===== src/rtl/alu_pkg.sv =====
// Shared definitions for the ALU driver: op codes, compare encodings, FSM states
// and the response record captured from the ALU.
package alu_pkg;

  localparam logic [1:0] ALU_ADD = 2'b00;
  localparam logic [1:0] ALU_SUB = 2'b01;
  localparam logic [1:0] ALU_AND = 2'b10;
  localparam logic [1:0] ALU_XOR = 2'b11;

  // Compare flags are packed as {a_gt_b, a_eq_b, a_lt_b}
  localparam logic [2:0] GT = 3'b100;
  localparam logic [2:0] EQ = 3'b010;
  localparam logic [2:0] LT = 3'b001;

  typedef enum logic [1:0] {
    IDLE  = 2'b00,
    DRIVE = 2'b01,
    RESP  = 2'b10
  } drv_state_t;

  typedef struct packed {
    logic [3:0] y;
    logic       p;
    logic       ov;
    logic [2:0] cmp;
  } alu_rsp_t;

  function automatic logic parity4(input logic [3:0] v);
    return ^v;
  endfunction

  function automatic logic [2:0] cmp_enc(input logic [3:0] x, input logic [3:0] z);
    logic [2:0] c;
    if (x > z) begin
      c = GT;
    end else if (x == z) begin
      c = EQ;
    end else begin
      c = LT;
    end
    return c;
  endfunction

endpackage


===== src/rtl/alu_ref_model.sv =====
// Reference ALU used by the driver's optional self-check: computes the result
// and flags the external ALU is expected to return for the driven operands.
module alu_ref_model
  import alu_pkg::*;
(
  input  logic [3:0] a,
  input  logic [3:0] b,
  input  logic [1:0] f,
  output alu_rsp_t   exp_rsp
);

  logic [4:0] wide_s;
  logic [3:0] y_s;
  logic       ov_s;

  // Result and overflow per op code; overflow is the carry/borrow out of bit 3
  always_comb begin
    wide_s = 5'd0;
    y_s    = 4'd0;
    ov_s   = 1'b0;
    case (f)
      ALU_ADD: begin
        wide_s = {1'b0, a} + {1'b0, b};
        y_s    = wide_s[3:0];
        ov_s   = wide_s[4];
      end
      ALU_SUB: begin
        wide_s = {1'b0, a} - {1'b0, b};
        y_s    = wide_s[3:0];
        ov_s   = wide_s[4];
      end
      ALU_AND: begin
        y_s = a & b;
      end
      ALU_XOR: begin
        y_s = a ^ b;
      end
      default: begin
        y_s = 4'd0;
      end
    endcase
  end

  assign exp_rsp.y   = y_s;
  assign exp_rsp.p   = parity4(y_s);
  assign exp_rsp.ov  = ov_s;
  assign exp_rsp.cmp = cmp_enc(a, b);

endmodule


===== src/rtl/alu_driver.sv =====
// alu_driver: issues one operation at a time to an external combinational ALU,
// holds operands for SETTLE_CYCLES, captures the result. Self-check under ALU_DRV_CHECK_EN.
module alu_driver
  import alu_pkg::*;
#(
  parameter int unsigned SETTLE_CYCLES = 1  // legal range 1..15
) (
  input  logic       clk,
  input  logic       rst,
  input  logic       req_valid,
  output logic       req_ready,
  input  logic [3:0] req_a,
  input  logic [3:0] req_b,
  input  logic [1:0] req_f,
  output logic [3:0] a,
  output logic [3:0] b,
  output logic [1:0] f,
  output logic       oe,
  input  logic [3:0] y,
  input  logic       p,
  input  logic       ov,
  input  logic       a_gt_b,
  input  logic       a_eq_b,
  input  logic       a_lt_b,
  output logic       rsp_valid,
  input  logic       rsp_ready,
  output logic [3:0] rsp_y,
  output logic       rsp_p,
  output logic       rsp_ov,
  output logic [2:0] rsp_cmp,
  output logic [7:0] op_count,
  output logic       err
);

  localparam logic [3:0] SETTLE_LAST = 4'(SETTLE_CYCLES - 1);

  drv_state_t state_r;
  drv_state_t next_state_s;
  logic [3:0] settle_cnt_r;
  logic       accept_s;
  logic       capture_s;
  logic       rsp_done_s;
  logic [3:0] a_r;
  logic [3:0] b_r;
  logic [1:0] f_r;
  logic       oe_r;
  logic       req_ready_r;
  logic       rsp_valid_r;
  alu_rsp_t   rsp_r;
  alu_rsp_t   alu_in_s;
  logic [7:0] op_count_r;

  assign accept_s   = req_valid && req_ready_r;
  assign capture_s  = (state_r == DRIVE) && (settle_cnt_r == SETTLE_LAST);
  assign rsp_done_s = (state_r == RESP) && rsp_ready;
  assign alu_in_s   = {y, p, ov, a_gt_b, a_eq_b, a_lt_b};

  // Next-state logic
  always_comb begin
    next_state_s = state_r;
    case (state_r)
      IDLE: begin
        if (accept_s) begin
          next_state_s = DRIVE;
        end else begin
          next_state_s = IDLE;
        end
      end
      DRIVE: begin
        if (capture_s) begin
          next_state_s = RESP;
        end else begin
          next_state_s = DRIVE;
        end
      end
      RESP: begin
        if (rsp_ready) begin
          next_state_s = IDLE;
        end else begin
          next_state_s = RESP;
        end
      end
      default: begin
        next_state_s = IDLE;
      end
    endcase
  end

  // State register; reset drops any in-flight operation
  always_ff @(posedge clk) begin
    if (rst) begin
      state_r <= IDLE;
    end else begin
      state_r <= next_state_s;
    end
  end

  // Settle counter: counts DRIVE cycles, cleared everywhere else
  always_ff @(posedge clk) begin
    if (rst) begin
      settle_cnt_r <= 4'd0;
    end else if ((state_r == DRIVE) && !capture_s) begin
      settle_cnt_r <= settle_cnt_r + 4'd1;
    end else begin
      settle_cnt_r <= 4'd0;
    end
  end

  // Operand registers: loaded on accept, stable through DRIVE
  always_ff @(posedge clk) begin
    if (rst) begin
      a_r <= 4'd0;
      b_r <= 4'd0;
      f_r <= 2'b00;
    end else if (accept_s) begin
      a_r <= req_a;
      b_r <= req_b;
      f_r <= req_f;
    end else begin
      a_r <= a_r;
      b_r <= b_r;
      f_r <= f_r;
    end
  end

  // Handshake/enable flags registered from the next state so they align with it
  always_ff @(posedge clk) begin
    if (rst) begin
      oe_r        <= 1'b0;
      req_ready_r <= 1'b0;
      rsp_valid_r <= 1'b0;
    end else begin
      oe_r        <= (next_state_s == DRIVE);
      req_ready_r <= (next_state_s == IDLE);
      rsp_valid_r <= (next_state_s == RESP);
    end
  end

  // Response capture on the last DRIVE edge; held until the next capture
  always_ff @(posedge clk) begin
    if (rst) begin
      rsp_r <= '0;
    end else if (capture_s) begin
      rsp_r <= alu_in_s;
    end else begin
      rsp_r <= rsp_r;
    end
  end

  // Completed-response counter, wraps naturally at 8 bits
  always_ff @(posedge clk) begin
    if (rst) begin
      op_count_r <= 8'd0;
    end else if (rsp_done_s) begin
      op_count_r <= op_count_r + 8'd1;
    end else begin
      op_count_r <= op_count_r;
    end
  end

`ifdef ALU_DRV_CHECK_EN
  alu_rsp_t exp_rsp_s;
  logic     mismatch_s;
  logic     err_r;

  alu_ref_model u_ref (
    .a       (a_r),
    .b       (b_r),
    .f       (f_r),
    .exp_rsp (exp_rsp_s)
  );

  assign mismatch_s = capture_s && (alu_in_s != exp_rsp_s);

  // Sticky mismatch flag, cleared only by reset
  always_ff @(posedge clk) begin
    if (rst) begin
      err_r <= 1'b0;
    end else if (mismatch_s) begin
      err_r <= 1'b1;
    end else begin
      err_r <= err_r;
    end
  end

  assign err = err_r;
`else
  assign err = 1'b0;
`endif

  assign req_ready = req_ready_r;
  assign a         = a_r;
  assign b         = b_r;
  assign f         = f_r;
  assign oe        = oe_r;
  assign rsp_valid = rsp_valid_r;
  assign rsp_y     = rsp_r.y;
  assign rsp_p     = rsp_r.p;
  assign rsp_ov    = rsp_r.ov;
  assign rsp_cmp   = rsp_r.cmp;
  assign op_count  = op_count_r;

endmodule

===== config.mk =====
export PLATFORM = asap7
export DESIGN_NAME = alu_driver
export DESIGN_NICKNAME = d
export VERILOG_FILES = /design/src/rtl/alu_pkg.sv /design/src/rtl/alu_ref_model.sv /design/src/rtl/alu_driver.sv
export SDC_FILE = /design/constraint.sdc
export NUM_CORES = 1
export LEC_CHECK = 0
export CAP_MARGIN = 20
export CORE_MARGIN = 2.5
export CORE_UTILIZATION = 50
export CORNER = BC
export DETAILED_ROUTE_END_ITERATION = 10
export DONT_BUFFER_PORTS = 1
export PLACE_DENSITY = 0.68
export SLEW_MARGIN = 20
export SYNTH_ARGS = -nofsm -noshare
export SYNTH_HDL_FRONTEND = slang
export SYNTH_SLANG_ARGS = --single-unit

===== constraint.sdc =====
# times in ps, capacitances in fF
create_clock -name clk -period 320 [get_ports clk]
set_clock_uncertainty 15 [all_clocks]
set_input_delay 64 -clock clk [delete_from_list [all_inputs] [get_ports clk]]
set_output_delay 64 -clock clk [all_outputs]
set_load 2 [all_outputs]

Yosys cells after proc, flatten, opt, wreduce, memory -nomap -nowiden --
Index checks and enable logic that the tools add are counted.
Word-level totals: output and inout port bits 31, bits in read-only memories 0, register bits 36, RAM bits 0, memories 0, input port bits 23, latch bits 0
Operators by class: magnitude comparators 0, multiplexer cells 4, shift operators 0, eq/ne operators 4, multipliers 0, reductions and logical operators 9, add/subtract/negate cells 2, div/mod/pow operators 0, bitwise gates (word level) 1
Operators by type and width (count):
- $add 8x1->8 const B | 1
- $pmux 2 s3 | 1
- $add 4x1->4 const B | 1
- $eq 2x1->1 const B | 2
- $eq 2x2->1 const B | 2
- $logic_and 1x1->1 | 4
- $logic_not 2->1 | 2
- $logic_not 4->1 | 1
- $mux 2 | 2
- $reduce_or 2->1 | 1
- $logic_not 1->1 | 1
- $mux 1 | 1
- $not 1->1 | 1

Depth between registers and ports, before layout --
Gate-level depths: netlist of run 1.
depth in word-level cells 6, mapped depth 5, depth with buffers taken out 4

Worst setup path after synthesis of run 1 --
No wires, ideal clock.
kind input port to flip-flop, start input port rsp_ready, end register op_count_r[7] (netlist: op_count[7]), arrival 150.5 ps, slack 147.5 ps, path buffers 0, setup time 7.0 ps, data required time 298.0 ps, stages 4, cells stage by stage INVx1 > OR5x1 > OR3x1 > AO21x2
On the way: longest elaborated chain between the ends 1
Ends and longest elaborated chain:
- start: declaration | line alu_driver.sv:26 | input logic rsp_ready,
- $logic_and 1x1->1 | line alu_driver.sv:55 | assign rsp_done_s = (state_r == RESP) && rsp_ready;
- end signal: assignment | line alu_driver.sv:155 | op_count_r <= op_count_r + 8'd1;
- end signal: assignment | line alu_driver.sv:157 | op_count_r <= op_count_r;
- end: declaration | line alu_driver.sv:51 | logic [7:0] op_count_r;
No other way between the ends. A chain may end at the register's enable or synchronous reset.

==> impl_metrics.csv, run 1 <==
group,metric,value,unit
global_route,grt_pass1_wl,690,um
layout,num_antenna_cells,0,
power_and_ir_drop,ir_drop,4.69,mV
route,postRouteAntennaNets,0,
timing,period_share,63.3,%
worst_setup_path,critical_path_class,"reg2out",
power_and_ir_drop,p_leak,0.0132,uW
clocking,post-cts-setup-buffer-count,0,
clocking,clock-sinks,34,
power_and_ir_drop,pwr_density_cell,14700,nW/um2
layout,area_delta_synth_final,5.23,%
yosys,synth_top_area_share,45.6,%
layout,seq_area,9.91,um2
layout,final-instance-count-excl-fill,209,
worst_setup_path,slowest_stage,"DFFHQNx1",
yosys,synth_flop_cell,"DFFHQNx1",
timing,final-max-slew-violation-count,0,
route,num_vias,1378,
placement,dp_hpwl,358,um
placement,gp_congestion,0.529,
route,vias_per_cell,6.59,
timing,hold_ws,2.73,ps
worst_setup_path,critPathBufInv,1,
yosys,synth_fp_nets,187,
placement,dp_cells,201,
worst_setup_path,critPathTopFamily,"flip-flops",
floorplanning,die_h,11.6,um
clocking,clk_path_buf_depth,2,
timing,max_slew_margin,60.1,%
placement,place_ws,114,ps
floorplanning,start_util,53.6,%
floorplanning,coreArea,40.6,um2
run_status,status,"completed",
worst_setup_path,crit_chain,"INVx3",
timing,worst_slack,118,ps
timing,finalHoldViolCount,0,
global_route,grt_overflow,0,
yosys,synth_area_leader_cell,"DFFHQNx1",
layout,fin_nets,185,
timing,worstMarginPinSlew,128,ps
clocking,cts_inserted_buffers,5,
worst_setup_path,critPathArrivalTime,123,ps
floorplanning,row_count,23,
global_route,grt_pass1_vias,1309,
worst_setup_path,cp-start-kind,"register",
yosys,ys_seq_elements,34,
route,drt-initial-drc-count,47,
route,wire_per_inst,2.17,um
global_route,grt_max_degree,32,
worst_setup_path,cp_slowest_stage_delay,65,ps
yosys,synthCells,164,
clocking,clk_latency,36,ps
clocking,htree_levels,2,
layout,num-fill-cells,221,
yosys,synthArstFlopShare,0,%
timing,setup_tns,0,ps
route,drtPass1Iterations,3,
clocking,cts_root_buf,"BUFx2",
yosys,synth_area,21.8,um2
worst_hold_path,hold_class,"in2reg",
floorplanning,die-width,11.6,um
placement,numPortBuffers,0,
yosys,yosysSeqAreaShare,45.6,%
yosys,synth_common_cells,"34 x DFFHQNx1, 32 x INVx1, 20 x OA211x2",
floorplanning,die_area,134,um2
worst_setup_path,endpoint_kind,"output pin",
global_route,grt.total_usage,4.07,%
worst_setup_path,cp_max_fo,9,
route,wirelength,453,um
flow_run,maxCapViolations,0,
clocking,hold_buffers,0,
layout,multiInputGateArea,9.24,um2
clocking,cts-resized-gates,0,
yosys,syn_area_per_cell,0.133,um2
yosys,synth_most_common_cell,"DFFHQNx1",
timing,fmax,4.94,GHz
worst_setup_path,crit_required,241,ps
clocking,cts_tree,"built",
timing,fin_crit,202,ps
yosys,synth_warnings,1,
timing,finalSetupViolCount,0,
layout,layout-drive-gt1-share,27.6,%
yosys,yosysUniqueCellTypes,28,
clocking,cts.clk_slew.worst_paths,21,ps
floorplanning,pin_count,54,
yosys,synth_area_leaders,"DFFHQNx1 46%, OA211x2 11%, INVx1 6.4%",
timing,rsz0062_at_grt,"false",
route,drc,0,
layout by cell type (no fill, tap or decap):
master / instances
AND2x2: 2
OA21x2: 2
OAI21x1: 2
OR4x1: 1
AND5x1: 3
AND3x1: 4
TIELOx1: 1
XNOR2x2: 4
OR2x2: 3
NOR2x1: 6
BUFx2: 6
OR3x1: 6
BUFx12: 1
AND5x2: 1
OR5x1: 1
OA211x2: 20
AO21x1: 13
INVx4: 1
DFFHQNx1: 34
AO21x2: 1
INVx1: 32
AO31x2: 1
INVx3: 1
AOI21x1: 1
NAND2x1: 12
AND4x1: 2
NAND3x2: 1
BUFx4f: 1
state kept, by name (all words and copies together), names as in the netlist:
| signal | count |
|---|---|
| rsp_y | 4 |
| a | 4 |
| b | 4 |
| rsp_cmp | 3 |
| settle_cnt_r | 4 |
| op_count | 8 |
| f | 2 |
| state_r | 1 |
| req_ready | 1 |
| oe | 1 |
| rsp_ov | 1 |
| rsp_p | 1 |
routing by layer:
layer | global-route usage (%) | share of wire, % | wire length (um)
M7 | 0 | 0 | 0
M6 | 0 | 0 | 0
M5 | 2.70 | 11 | 49
M4 | 3.29 | 15 | 66
M3 | 6.85 | 40 | 182
M2 | 7.50 | 34 | 155
through the flow:
step / total power, uW / utilization [%] / cell area (um2)
floorplan: 239 / - / 21.8
global placement: 238 / 54.5 / 22.1
detailed placement: 238 / 54.5 / 22.1
CTS: 339 / 56.4 / 22.9
global route: 348 / 56.4 / 22.9
finish: 337 / 56.4 / 22.9
layout make-up:
cell class                      instances  area share (%)
Multi-Input combinational cell         86            40.4
Tie cell                                1           0.191
Sequential cell                        34            43.3
Tap cell                               46            5.86
Clock buffer                            8            3.44
Inverter                               34            6.82
logic make-up (layout without fill, tap and decap cells):
logic type,after synthesis,in the layout,synth area share [%]
AOI/OAI and AO/OA,40,40,20.0
and+or+nand+nor,42,42,19.5
buffers and inverters,43,42,11.7
other,1,1,0.201
xor gates and xnor gates,4,4,2.95
DFF,34,34,45.6
path summary, 6_finish.rpt:
| kind | start | end | slack (ps) | cells after the start |
|---|---|---|---|---|
| worst max register to register | state_r[1]$_SDFF_PP0_ | op_count[7]$_SDFFE_PP0P_ | 130 | 4 |
| worst max-delay path | state_r[1]$_SDFF_PP0_ | rsp_valid | 118 | 1 |
| worst min-delay path | rst | state_r[1]$_SDFF_PP0_ | 3 | 1 |
| worst min register to register | op_count[0]$_SDFFE_PP0P_ | op_count[0]$_SDFFE_PP0P_ | 35 | 2 |
power breakdown:
part	switching (uW)	internal [uW]
clock network	52.9	53.5
logic	28.2	20.9
registers	6.76	175
Power figures use the tool's default switching activity.
==> run 2, diff against run 1 <==
Clock period 320 ps to 200 ps, I/O delays scaled along.
==> run 2 against run 1 <==
Effect of this change:
- cell count is 12% higher
- total power is 68% higher
- sequential power up 60%
- via count increased by 8.9%
- critical endpoint unchanged
==> impl_metrics.csv, run 2 (same netlist as run 1, synthesis figures left out) <==
group,metric,value,unit
clocking,hold_buffers,21,
power_and_ir_drop,swShare,25.3,%
worst_setup_path,critPathTopFamily,"flip-flops",
flow_run,maxCapViolations,0,
layout,layout-drive-gt1-share,37.2,%
layout,fin_util,61.4,%
route,m3WireLength,207,um
layout,layout_common_cells,"34 x DFFHQNx1, 32 x INVx1, 26 x BUFx2, 20 x OA211x2, 13 x AO21x1",
power_and_ir_drop,p_sw,143,uW
power_and_ir_drop,seq_power_share,51.2,%
route,postRouteAntennaNets,0,
global_route,grt_overflow,0,
layout,final_common_cell,"DFFHQNx1",
timing,setup_tns,0,ps
layout,num_antenna_cells,0,
placement,dp_hpwl,364,um
route,wire_per_inst,1.97,um
clocking,cts_root_buf,"BUFx2",
worst_setup_path,crit_chain,"INVx3, BUFx3",
clocking,post-cts-setup-buffer-count,0,
timing,finalSetupViolCount,0,
global_route,grt.total_usage,4.22,%
timing,rsz0062_at_grt,"false",
worst_setup_path,endpoint_kind,"output pin",
clocking,cts_tree,"built",
worst_setup_path,critPathBufInv,2,
clocking,cts.clk_slew.worst_paths,21,ps
route,wirelength,462,um
timing,fin_crit,187,ps
floorplanning,start_util,53.6,%
layout,largest_reg_flops,8,
timing,worstMarginPinSlew,74.1,ps
clocking,clock-sinks,34,
worst_setup_path,critical_path_class,"reg2out",
power_and_ir_drop,power_frac_comb,16.2,%
clocking,clk_path_buf_depth,2,
floorplanning,coreArea,40.6,um2
power_and_ir_drop,intPower,424,uW
layout,num-fill-cells,203,
worst_setup_path,cp_max_fo,9,
route,drt-initial-drc-count,20,
clocking,cts_inserted_buffers,5,
floorplanning,die_h,11.6,um
route,num_vias,1501,
worst_setup_path,slowest_stage,"DFFHQNx1",
layout,fin_nets,211,
route,wl_m4,66,um
power_and_ir_drop,clkPwrFrac,32.6,%
power_and_ir_drop,p_leak,0.0147,uW
timing,fmax,5.34,GHz
worst_setup_path,crit_required,145,ps
global_route,grt_pass1_vias,1467,
layout,area_delta_synth_final,14.5,%
placement,place_ws,20.5,ps
clocking,htree_levels,2,
route,wirelength_m2,149,um
worst_setup_path,cp-start-kind,"register",
floorplanning,row_count,23,
timing,max_slew_margin,76.8,%
worst_hold_path,hold_class,"in2reg",
power_and_ir_drop,pwr_density_cell,22800,nW/um2
placement,gp_congestion,0.530,
clocking,clk_latency,37,ps
worst_setup_path,critPathArrivalTime,132,ps
global_route,grt_max_degree,20,
placement,numPortBuffers,0,
route,vias_per_cell,6.41,
timing,period_share,93.7,%
route,drtPass1Iterations,3,
floorplanning,die_area,134,um2
route,drc,0,
clocking,cts-resized-gates,0,
run_status,status,"completed",
floorplanning,die-width,11.6,um
floorplanning,pin_count,54,
timing,worst_slack,12.7,ps
worst_setup_path,cp_slowest_stage_delay,64,ps
timing,finalHoldViolCount,0,
timing,final-max-slew-violation-count,0,
global_route,grt_pass1_wl,724,um
power_and_ir_drop,ir_drop,6.18,mV
[run 2: changes by cell type in the layout (fill, tap and decap cells not counted), sizes merged]
cell | before | now
BUF | 8 | 33
[run 2: path summary, 6_finish.rpt]
kind	startpoint	to	slack (ps)	cells after the start
setup / recovery	state_r[1]$_SDFF_PP0_	rsp_valid	13	2
hold / removal	req_valid	oe$_SDFF_PP0_	4	2
setup reg to reg	state_r[1]$_SDFF_PP0_	op_count[7]$_SDFFE_PP0P_	22	4
hold reg to reg	op_count[0]$_SDFFE_PP0P_	op_count[0]$_SDFFE_PP0P_	35	2
[run 2: power by group through the flow]
stage               Combinational [uW]  Clock (uW)  Sequential, uW
floorplan                         83.8           0             299
global placement                  82.2           0             301
detailed placement                83.2           0             301
CTS                               93.2         186             291
global route                      97.6         194             292
finish                            91.8         185             291
[run 2: cell type report]
cell class | instances | area (um2) | share of cell area, %
Clock buffer | 7 | 0.831 | 3.34
Inverter | 34 | 1.56 | 6.26
Multi-Input combinational cell | 86 | 9.24 | 37.1
Sequential cell | 34 | 9.91 | 39.8
Tap cell | 46 | 1.34 | 5.39
Tie cell | 1 | 0.0437 | 0.176
Timing Repair Buffer | 26 | 1.97 | 7.90
[run 2: metrics by stage]
stage	hold WS (ps)	power, uW	instances	area (um2)
after floorplan	19.7	383	164	21.8
after global placement	20.6	384	206	22.5
after detailed placement	20.6	385	206	22.5
after CTS	3.74	571	234	24.9
after global routing	2.73	584	234	24.9
final	4.26	568	234	24.9
[run 2: worst register-to-register path, stage by stage, from the launching register on]
cell      delay (ps)
DFFHQNx1          64
INVx3             13
AND5x2            34
AND5x1            32
AO21x2            13
[run 2: routing by layer]
metal / GRT usage, % / share of wire (%) / up-vias
M1: - / - / 585
M2: 7.18 / 32 / 779
M3: 7.95 / 45 / 102
M4: 3.29 / 14 / 35
M5: 2.49 / 8.4 / 0
M6: 0 / 0 / 0
M7: 0 / 0 / -
==> run 3, diff against run 2 <==
==> constraint.sdc (replaced) <==
# times in ps, capacitances in fF
create_clock -name clk -period 200 [get_ports clk]
set_clock_uncertainty 15 [all_clocks]
set_input_delay 10 -clock clk [delete_from_list [all_inputs] [get_ports clk]]
set_output_delay 10 -clock clk [all_outputs]
set_load 2 [all_outputs]
==> run 3 against run 2 <==
Effect of this change:
- hold slack worse by 3.8 ps
- largest cell class unchanged
- die area is the same
- global-route usage rose by 0.89 points
- wire length grew 23%
- cell count grew 27%
- non-clock buffer count up 63
- first-iteration DRC count increased to 3.0 times the previous value
- register-to-register slack lost 19 ps
- via count is 21% higher
- critical path depth up 3
- sequential cell count stayed put
- clock power barely moved
==> impl_metrics.csv, run 3 (same netlist as run 1, synthesis figures left out) <==
group,metric,value,unit
floorplanning,start_util,53.6,%
run_status,status,"completed",
worst_setup_path,crit_chain,"AND4x1, NAND3x2, NAND2x1, OA211x2, BUFx2",
layout,layout_common_cells,"91 x BUFx2, 34 x DFFHQNx1, 32 x INVx1, 20 x OA211x2, 13 x AO21x1",
worst_setup_path,rrSetupSlack,4,ps
worst_setup_path,critPathBufInv,1,
route,wirelength,567,um
route,wire_per_inst,1.91,um
route,m3WireLength,267,um
layout,num-fill-cells,183,
clocking,cts_tree,"built",
clocking,clk_path_buf_depth,2,
worst_setup_path,endpoint_kind,"register",
clocking,cts_root_buf,"BUFx2",
floorplanning,die-width,11.6,um
clocking,cts_inserted_buffers,5,
worst_setup_path,endpoint,"rsp_cmp[2]$_SDFFE_PP0P_",
placement,numPortBuffers,0,
timing,finalSetupViolCount,0,
power_and_ir_drop,ir_drop,8.28,mV
global_route,grt_pass1_wl,880,um
route,drtPass1Iterations,2,
flow_run,maxCapViolations,0,
global_route,grt_overflow,0,
timing,finalHoldViolCount,0,
clocking,hold_buffers,86,
floorplanning,row_count,23,
timing,fmax,5.09,GHz
worst_setup_path,critPathTopFamily,"simple AND/OR/NAND/NOR gates",
timing,final-max-slew-violation-count,0,
power_and_ir_drop,p_leak,0.0176,uW
placement,dp_hpwl,367,um
route,postRouteAntennaNets,0,
floorplanning,die_area,134,um2
timing,rsz0062_at_grt,"false",
worst_setup_path,critical_path_class,"reg2reg",
worst_hold_path,hold_class,"in2reg",
route,vias_per_cell,6.14,
placement,gp_congestion,0.524,
worst_setup_path,crit_required,215,ps
power_and_ir_drop,finalPower,609,uW
worst_setup_path,cp_num_cells,5,
worst_setup_path,critPathArrivalTime,212,ps
route,wl_m4,67,um
timing,setup_tns,0,ps
floorplanning,coreArea,40.6,um2
global_route,grt_max_degree,23,
timing,period_share,98.2,%
global_route,grt_pass1_vias,1772,
route,drt-initial-drc-count,59,
worst_setup_path,cp-start-kind,"register",
global_route,grt.total_usage,5.11,%
layout,layout-drive-gt1-share,53.0,%
clocking,cts.clk_slew.worst_paths,22,ps
route,top_layer,"M5",
timing,worstMarginPinSlew,97.9,ps
worst_setup_path,cp_max_fo,19,
floorplanning,pin_count,54,
worst_setup_path,slowest_stage,"DFFHQNx1",
timing,max_slew_margin,69.4,%
clocking,clk_latency,38,ps
timing,fin_crit,196,ps
layout,largest_reg_flops,8,
worst_setup_path,cp_slowest_stage_delay,53,ps
clocking,cts-resized-gates,0,
worst_setup_path,crit_start,"settle_cnt_r[0]$_SDFF_PP0_",
clocking,htree_levels,2,
worst_setup_path,worstReg2RegEnd,"rsp_cmp[2]$_SDFFE_PP0P_",
route,wirelength_m2,185,um
route,drc,0,
clocking,clock-sinks,34,
layout,final_common_cell,"BUFx2",
layout,area_delta_synth_final,35.5,%
worst_setup_path,reg2regPathDepth,5,
route,num_vias,1823,
worst_setup_path,worstReg2RegStart,"settle_cnt_r[0]$_SDFF_PP0_",
floorplanning,die_h,11.6,um
power_and_ir_drop,pwr_density_cell,20700,nW/um2
layout,num_antenna_cells,0,
layout,fin_nets,274,
clocking,post-cts-setup-buffer-count,0,
[run 3: final cells by class]
type                            count  area (um2)  area share [%]
Tie cell                            1      0.0437           0.148
Timing Repair Buffer               89        6.53            22.2
Multi-Input combinational cell     86        9.24            31.4
Clock buffer                        7       0.831            2.82
Sequential cell                    34        9.91            33.6
Tap cell                           46        1.34            4.55
Inverter                           34        1.56            5.29
[run 3: how the worst min path moves through the flow]
stage / start / endpoint / cells after the start / slack [ps]
floorplan: rst / state_r[1]$_SDFF_PP0_ / 1 / -10
CTS: rst / state_r[1]$_SDFF_PP0_ / 5 / 0.5
global route: rst / state_r[1]$_SDFF_PP0_ / 5 / 0.6
global placement: rst / state_r[1]$_SDFF_PP0_ / 1 / -9
finish: rst / state_r[1]$_SDFF_PP0_ / 5 / 0.4
detailed placement: rst / state_r[1]$_SDFF_PP0_ / 1 / -9
[run 3: worst reg2reg max path: stages, from the launching register on]
cell,delay [ps]
DFFHQNx1,53
AND4x1,40
NAND3x2,26
NAND2x1,22
OA211x2,21
BUFx2,13
[run 3: stage by stage]
| stage | instances | hold slack [ps] | setup slack (ps) | cell area (um2) | utilization (%) |
|---|---|---|---|---|---|
| 6_report | 297 | 0.432 | 3.70 | 29.5 | 72.6 |
| 5_1_grt | 297 | 0.598 | 0.245 | 29.5 | 72.6 |
| 4_1_cts | 297 | 0.464 | 8.37 | 29.5 | 72.6 |
| 3_5_place_dp | 204 | -9.25 | 17.9 | 22.4 | 55.1 |
| 3_3_place_gp | 204 | -9.13 | 18.9 | 22.4 | 55.1 |
| 2_1_floorplan | 164 | -10.3 | 28.1 | 21.8 | - |
[run 3: metal layers]
layer	track usage, %	vias up
M1	-	711
M2	9.19	961
M3	10.1	116
M4	3.15	35
M5	2.64	0
M6	0	0
M7	0	-
[run 3: report_power, final]
| group | switching, uW | internal (uW) |
|---|---|---|
| clock network | 86.4 | 101 |
| logic | 61.1 | 68.7 |
| registers | 11.0 | 280 |
| total | 159 | 450 |
